==> src/rtl/vend_ctrl.sv <==
// vend_ctrl: parametrised coin-accumulating vending controller with cancel/refund.
// Define VEND_STOCK_EN to add the stock counter, restock input and sold_out output.
module vend_ctrl #(
  parameter int PRICE      = 5,
  parameter int VAL_ONE    = 1,
  parameter int VAL_TWO    = 2,
  parameter int VAL_FIVE   = 5,
  parameter int CREDIT_W   = 4,
  parameter int STOCK_INIT = 8
) (
  input  logic                clk,
  input  logic                reset,
  input  logic                coin_one,
  input  logic                coin_two,
  input  logic                coin_five,
  input  logic                cancel,
  output logic                d,
  output logic [CREDIT_W-1:0] r,
  output logic [CREDIT_W-1:0] credit
`ifdef VEND_STOCK_EN
  ,
  input  logic                restock,
  output logic                sold_out
`endif
);
  localparam int VMAX_12 = (VAL_ONE > VAL_TWO) ? VAL_ONE : VAL_TWO;
  localparam int VMAX    = (VMAX_12 > VAL_FIVE) ? VMAX_12 : VAL_FIVE;

  generate
    if (PRICE < 1 || (PRICE - 1 + VMAX) >= (1 << CREDIT_W)) begin : g_param_chk
      $fatal(1, "vend_ctrl: CREDIT_W too narrow for PRICE-1+max coin, or PRICE < 1");
    end
  endgenerate

  localparam logic [CREDIT_W:0]   V1 = (CREDIT_W+1)'(VAL_ONE);
  localparam logic [CREDIT_W:0]   V2 = (CREDIT_W+1)'(VAL_TWO);
  localparam logic [CREDIT_W:0]   V5 = (CREDIT_W+1)'(VAL_FIVE);
  localparam logic [CREDIT_W:0]   PW = (CREDIT_W+1)'(PRICE);
  localparam logic [CREDIT_W-1:0] PR = CREDIT_W'(PRICE);

  typedef enum logic [1:0] {IDLE, ACCUM, VEND, REFUND} state_t;

  state_t              state, state_n;
  logic                d_n;
  logic [CREDIT_W-1:0] r_n, credit_n, base;
  logic [CREDIT_W:0]   v, s;
  logic                empty;

  always_comb begin
    v = '0;
    if (coin_one)       v = V1;
    else if (coin_two)  v = V2;
    else if (coin_five) v = V5;
    // Pulse states always start the next transaction from zero credit.
    base     = (state == VEND || state == REFUND) ? '0 : credit;
    s        = {1'b0, base} + v;
    d_n      = 1'b0;
    r_n      = '0;
    credit_n = s[CREDIT_W-1:0];
    state_n  = (s != '0) ? ACCUM : IDLE;
    if (empty && v != '0) begin
      r_n      = v[CREDIT_W-1:0];
      credit_n = base;
      state_n  = REFUND;
    end else if (v != '0 && s >= PW) begin
      d_n      = 1'b1;
      r_n      = s[CREDIT_W-1:0] - PR;  // true difference fits, so modular subtract is exact
      credit_n = '0;
      state_n  = VEND;
    end else if (cancel && s != '0) begin
      r_n      = s[CREDIT_W-1:0];
      credit_n = '0;
      state_n  = REFUND;
    end
  end

  always_ff @(posedge clk) begin
    if (reset) begin
      state  <= IDLE;
      d      <= 1'b0;
      r      <= '0;
      credit <= '0;
    end else begin
      state  <= state_n;
      d      <= d_n;
      r      <= r_n;
      credit <= credit_n;
    end
  end

`ifdef VEND_STOCK_EN
  localparam int            SW = (STOCK_INIT > 0) ? $clog2(STOCK_INIT + 1) : 1;
  localparam logic [SW-1:0] SI = SW'(STOCK_INIT);

  logic [SW-1:0] stock, stock_n;

  assign empty = (stock == '0);

  // Restock overrides a decrement from a vend in the same cycle.
  always_comb begin
    stock_n = stock;
    if (restock)  stock_n = SI;
    else if (d_n) stock_n = stock - SW'(1);
  end

  always_ff @(posedge clk) begin
    if (reset) begin
      stock    <= SI;
      sold_out <= 1'b0;
    end else begin
      stock    <= stock_n;
      sold_out <= (stock_n == '0);
    end
  end
`else
  assign empty = 1'b0;
`endif

endmodule

==> config.mk <==
export PLATFORM = asap7
export DESIGN_NAME = vend_ctrl
export DESIGN_NICKNAME = d
export VERILOG_FILES = /design/src/rtl/vend_ctrl.sv
export SDC_FILE = /design/constraint.sdc
export NUM_CORES = 1
export LEC_CHECK = 0
export ABC_AREA = 1
export BUFFER_PORTS_ARGS = -buffer_cell BUFx4_ASAP7_75t_R
export CAP_MARGIN = 5
export CORE_ASPECT_RATIO = 0.9
export CORE_MARGIN = 1
export CORE_UTILIZATION = 52
export CORNER = BC
export CTS_CLUSTER_SIZE = 28
export DETAILED_ROUTE_END_ITERATION = 10
export HOLD_SLACK_MARGIN = 2.0
export PLACE_DENSITY = 0.82
export SKIP_LAST_GASP = 1
export SLEW_MARGIN = 20
export SYNTH_ARGS = -nofsm -noshare
export SYNTH_HDL_FRONTEND = slang
export SYNTH_SLANG_ARGS = --single-unit
==> constraint.sdc <==
# times in ps, capacitances in fF
create_clock -name clk -period 540 [get_ports clk]
set_clock_uncertainty 15 [all_clocks]
set_input_delay 81 -clock clk [delete_from_list [all_inputs] [get_ports clk]]
set_output_delay 81 -clock clk [all_outputs]
set_load 2 [all_outputs]
==> results.sh <==
export IMPL_ys_seq_area_share_pct=24.07
export IMPL_r2r_end="credit[1]$_SDFF_PP0_"
export IMPL_ys_warn_count=1
export IMPL_whs_path_depth=2
export IMPL_wirelength_um=183
export IMPL_post_cts_setup_buffers=0
export IMPL_portBuffers=14
export IMPL_clk_path_buf_depth=2
export IMPL_ys_ff_latch=10
export IMPL_drive_gt1_share_pct=25.62
export IMPL_fp_dieW_um=7.088
export IMPL_routed_via_count=816
export IMPL_post_route_period_util_pct=59.09
export IMPL_fmax_ghz=3.134
export IMPL_diodes=0
export IMPL_maxSlewViolCount=0
export IMPL_setup_tns_ps=0
export IMPL_grt_overflow_total=0
export IMPL_synth_cells=105
export IMPL_io_pins=15
export IMPL_ir_drop_v=0.002310
export IMPL_synthesis_area_um2=12.12
export IMPL_tightest_slew_ps=70.11
export IMPL_grt_setup_unrepaired="no"
export IMPL_final_cell_mix="INVx1, NOR2x1, BUFx4, OAI21x1, AOI21x1"
export IMPL_dp_hpwl_um=165.4
export IMPL_initial_utilization_pct=55.85
export IMPL_htreeDepth=1
export IMPL_drv_cap=0
export IMPL_setup_viol=0
export IMPL_layout_commonest_cell="INVx1"
export IMPL_critPathRequiredTime_ps=545
export IMPL_p_per_area_nw_per_um2=6077
export IMPL_cts_num_sinks=10
export IMPL_fp_row_count=16
export IMPL_outcome="completed"
export IMPL_route_detailed_drc=0
export IMPL_p_leak_nw=8.610
export IMPL_cp_max_fo=8
export IMPL_final_min_clock_period_ps=319.1
export IMPL_final_core_util_pct=67.27
export IMPL_critPathLaunchType="input port"
export IMPL_cts_tree="built"
export IMPL_detail_route_antenna_nets=0
export IMPL_ctsResizeCount=0
export IMPL_grt_pass1_vias=792
export IMPL_syn_to_final_growth_pct=20.46
export IMPL_insertion_delay_ps=30
export IMPL_clk_pin_slew_ps=16
export IMPL_worstPathArrival_ps=324
export IMPL_core_area_um2=21.70
export IMPL_syn_area_per_cell_um2=0.1154
export IMPL_yosysUniqueCellTypes=20
export IMPL_crit_type="in2reg"
export IMPL_viasPerCell=5.333
export IMPL_regToRegSetupSlack_ps=247
export IMPL_timing_rr_start="state[1]$_SDFF_PP0_"
export IMPL_endpoint_kind="register"
export IMPL_gr_usage_all_layers_pct=5.427
export IMPL_numCtsBuffers=3
export IMPL_grt_pass1_wl_um=319
export IMPL_grt_max_degree=9
export IMPL_avgRoutedWirePerCell_um=1.196
export IMPL_die_h_um=6.579
export IMPL_cts_hold_buf=0
export IMPL_drt_pass1_iterations=2
export IMPL_ff2ff_path_depth=9
export IMPL_fin_nets=129
export IMPL_dieArea_um2=46.63
export IMPL_hold_end="r[0]$_SDFF_PP0_"
export IMPL_place_congestion=0.4673
export IMPL_syn_num_nets=112
export IMPL_detail_route_iter0_violations=10
export IMPL_hold_viol=0
export IMPL_holdCritPathClass="in2reg"
export IMPL_relSlewSlack_pct=78.09
export IMPL_cts_root_buffer="BUFx2"
export IMPL_min_from="reset"
[final cells by class]
class / instances / area (µm²)
tap: 32 / 0.9331
fill: 109 / 7.100
timing repair buffer: 14 / 1.429
clock buffer: 4 / 0.3353
multi-input combinational: 68 / 7.713
inverter: 25 / 1.268
sequential: 10 / 2.916
[how the worst max path moves through the flow]
stage | depth (start not counted) | startpoint | endpoint | slack [ps]
after detailed placement | 10 | coin_two | credit[1]$_SDFF_PP0_ | 185
after global routing | 10 | coin_two | credit[1]$_SDFF_PP0_ | 205
final | 10 | coin_two | credit[1]$_SDFF_PP0_ | 221
after CTS | 10 | coin_two | credit[1]$_SDFF_PP0_ | 221
after global placement | 10 | coin_two | r[1]$_SDFF_PP0_ | 193
after floorplan | 10 | coin_one | credit[0]$_SDFF_PP0_ | 217
[cell families (layout without fill, tap and decap cells)]
kind of cell / after synthesis / in the layout / share of synthesized area (%)
compound gates: 27 / 27 / 25.87
xor+xnor: 2 / 2 / 2.647
fa+ha+maj: 1 / 1 / 1.685
buf+inv: 27 / 43 / 12.27
flops: 10 / 10 / 24.07
simple gates: 38 / 38 / 33.45
[flip-flops by register name, summed over array words and instances (netlist names)]
| register | flops |
|---|---|
| state | 1 |
| d | 1 |
| credit | 4 |
| r | 4 |
[layer usage]
| layer | routed length [µm] | track usage [%] | vias to the layer above |
|---|---|---|---|
| M7 | 0 | 0 | - |
| M6 | 0 | 0 | 0 |
| M5 | 11 | 3.377 | 0 |
| M4 | 10 | 1.439 | 13 |
| M3 | 87 | 10.38 | 26 |
| M2 | 73 | 11.45 | 428 |
| M1 | - | - | 349 |
[stage by stage]
step	power [mW]	hold slack [ps]	setup WS [ps]	std cells	area, µm²
2_1_floorplan	0.06102	55.82	217.5	105	12.12
3_3_place_gp	0.06720	59.72	192.9	149	14.26
3_5_place_dp	0.06751	59.91	185.0	149	14.26
4_1_cts	0.08878	47.86	220.6	153	14.59
5_1_grt	0.09137	46.90	204.9	153	14.59
6_report	0.08869	47.44	220.9	153	14.59
[cells in the mapped netlist]
| cell type | instances | share of area (%) |
|---|---|---|
| INVx1 | 20 | 7.2 |
| NOR2x1 | 16 | 12 |
| AOI21x1 | 13 | 13 |
| OAI21x1 | 13 | 13 |
| NAND2x1 | 12 | 8.7 |
| DFFHQNx1 | 10 | 24 |
| NOR2x2 | 3 | 3.6 |
| INVx2 | 2 | 0.96 |
| INVx4 | 2 | 1.4 |
| NAND3x1 | 2 | 2.6 |
| NOR3x1 | 2 | 2.6 |
| XOR2x2 | 2 | 2.6 |
| AND3x1 | 1 | 0.72 |
| BUFx2 | 1 | 0.60 |
| BUFx6f | 1 | 1.2 |
| FAx1 | 1 | 1.7 |
| INVx5 | 1 | 0.84 |
| NAND2x2 | 1 | 1.2 |
| NAND3x2 | 1 | 2.4 |
| OA21x2 | 1 | 0.84 |
[power by group]
part / switching, mW / total [mW] / leakage (nW) / internal [mW]
Clock: 0.0104 / 0.0223 / 0.217 / 0.0119
Combinational: 0.0211 / 0.0338 / 6.76 / 0.0126
Sequential: 0.00135 / 0.0326 / 1.63 / 0.0312
[worst max-delay path: stages]
cell	delay, ps
BUFx4	19
INVx2	13
NOR2x1	13
INVx1	17
FAx1	63
AOI21x1	31
AOI21x1	21
OAI21x1	38
NAND3x2	15
NOR2x1	10
Power figures use the tool's default switching activity.
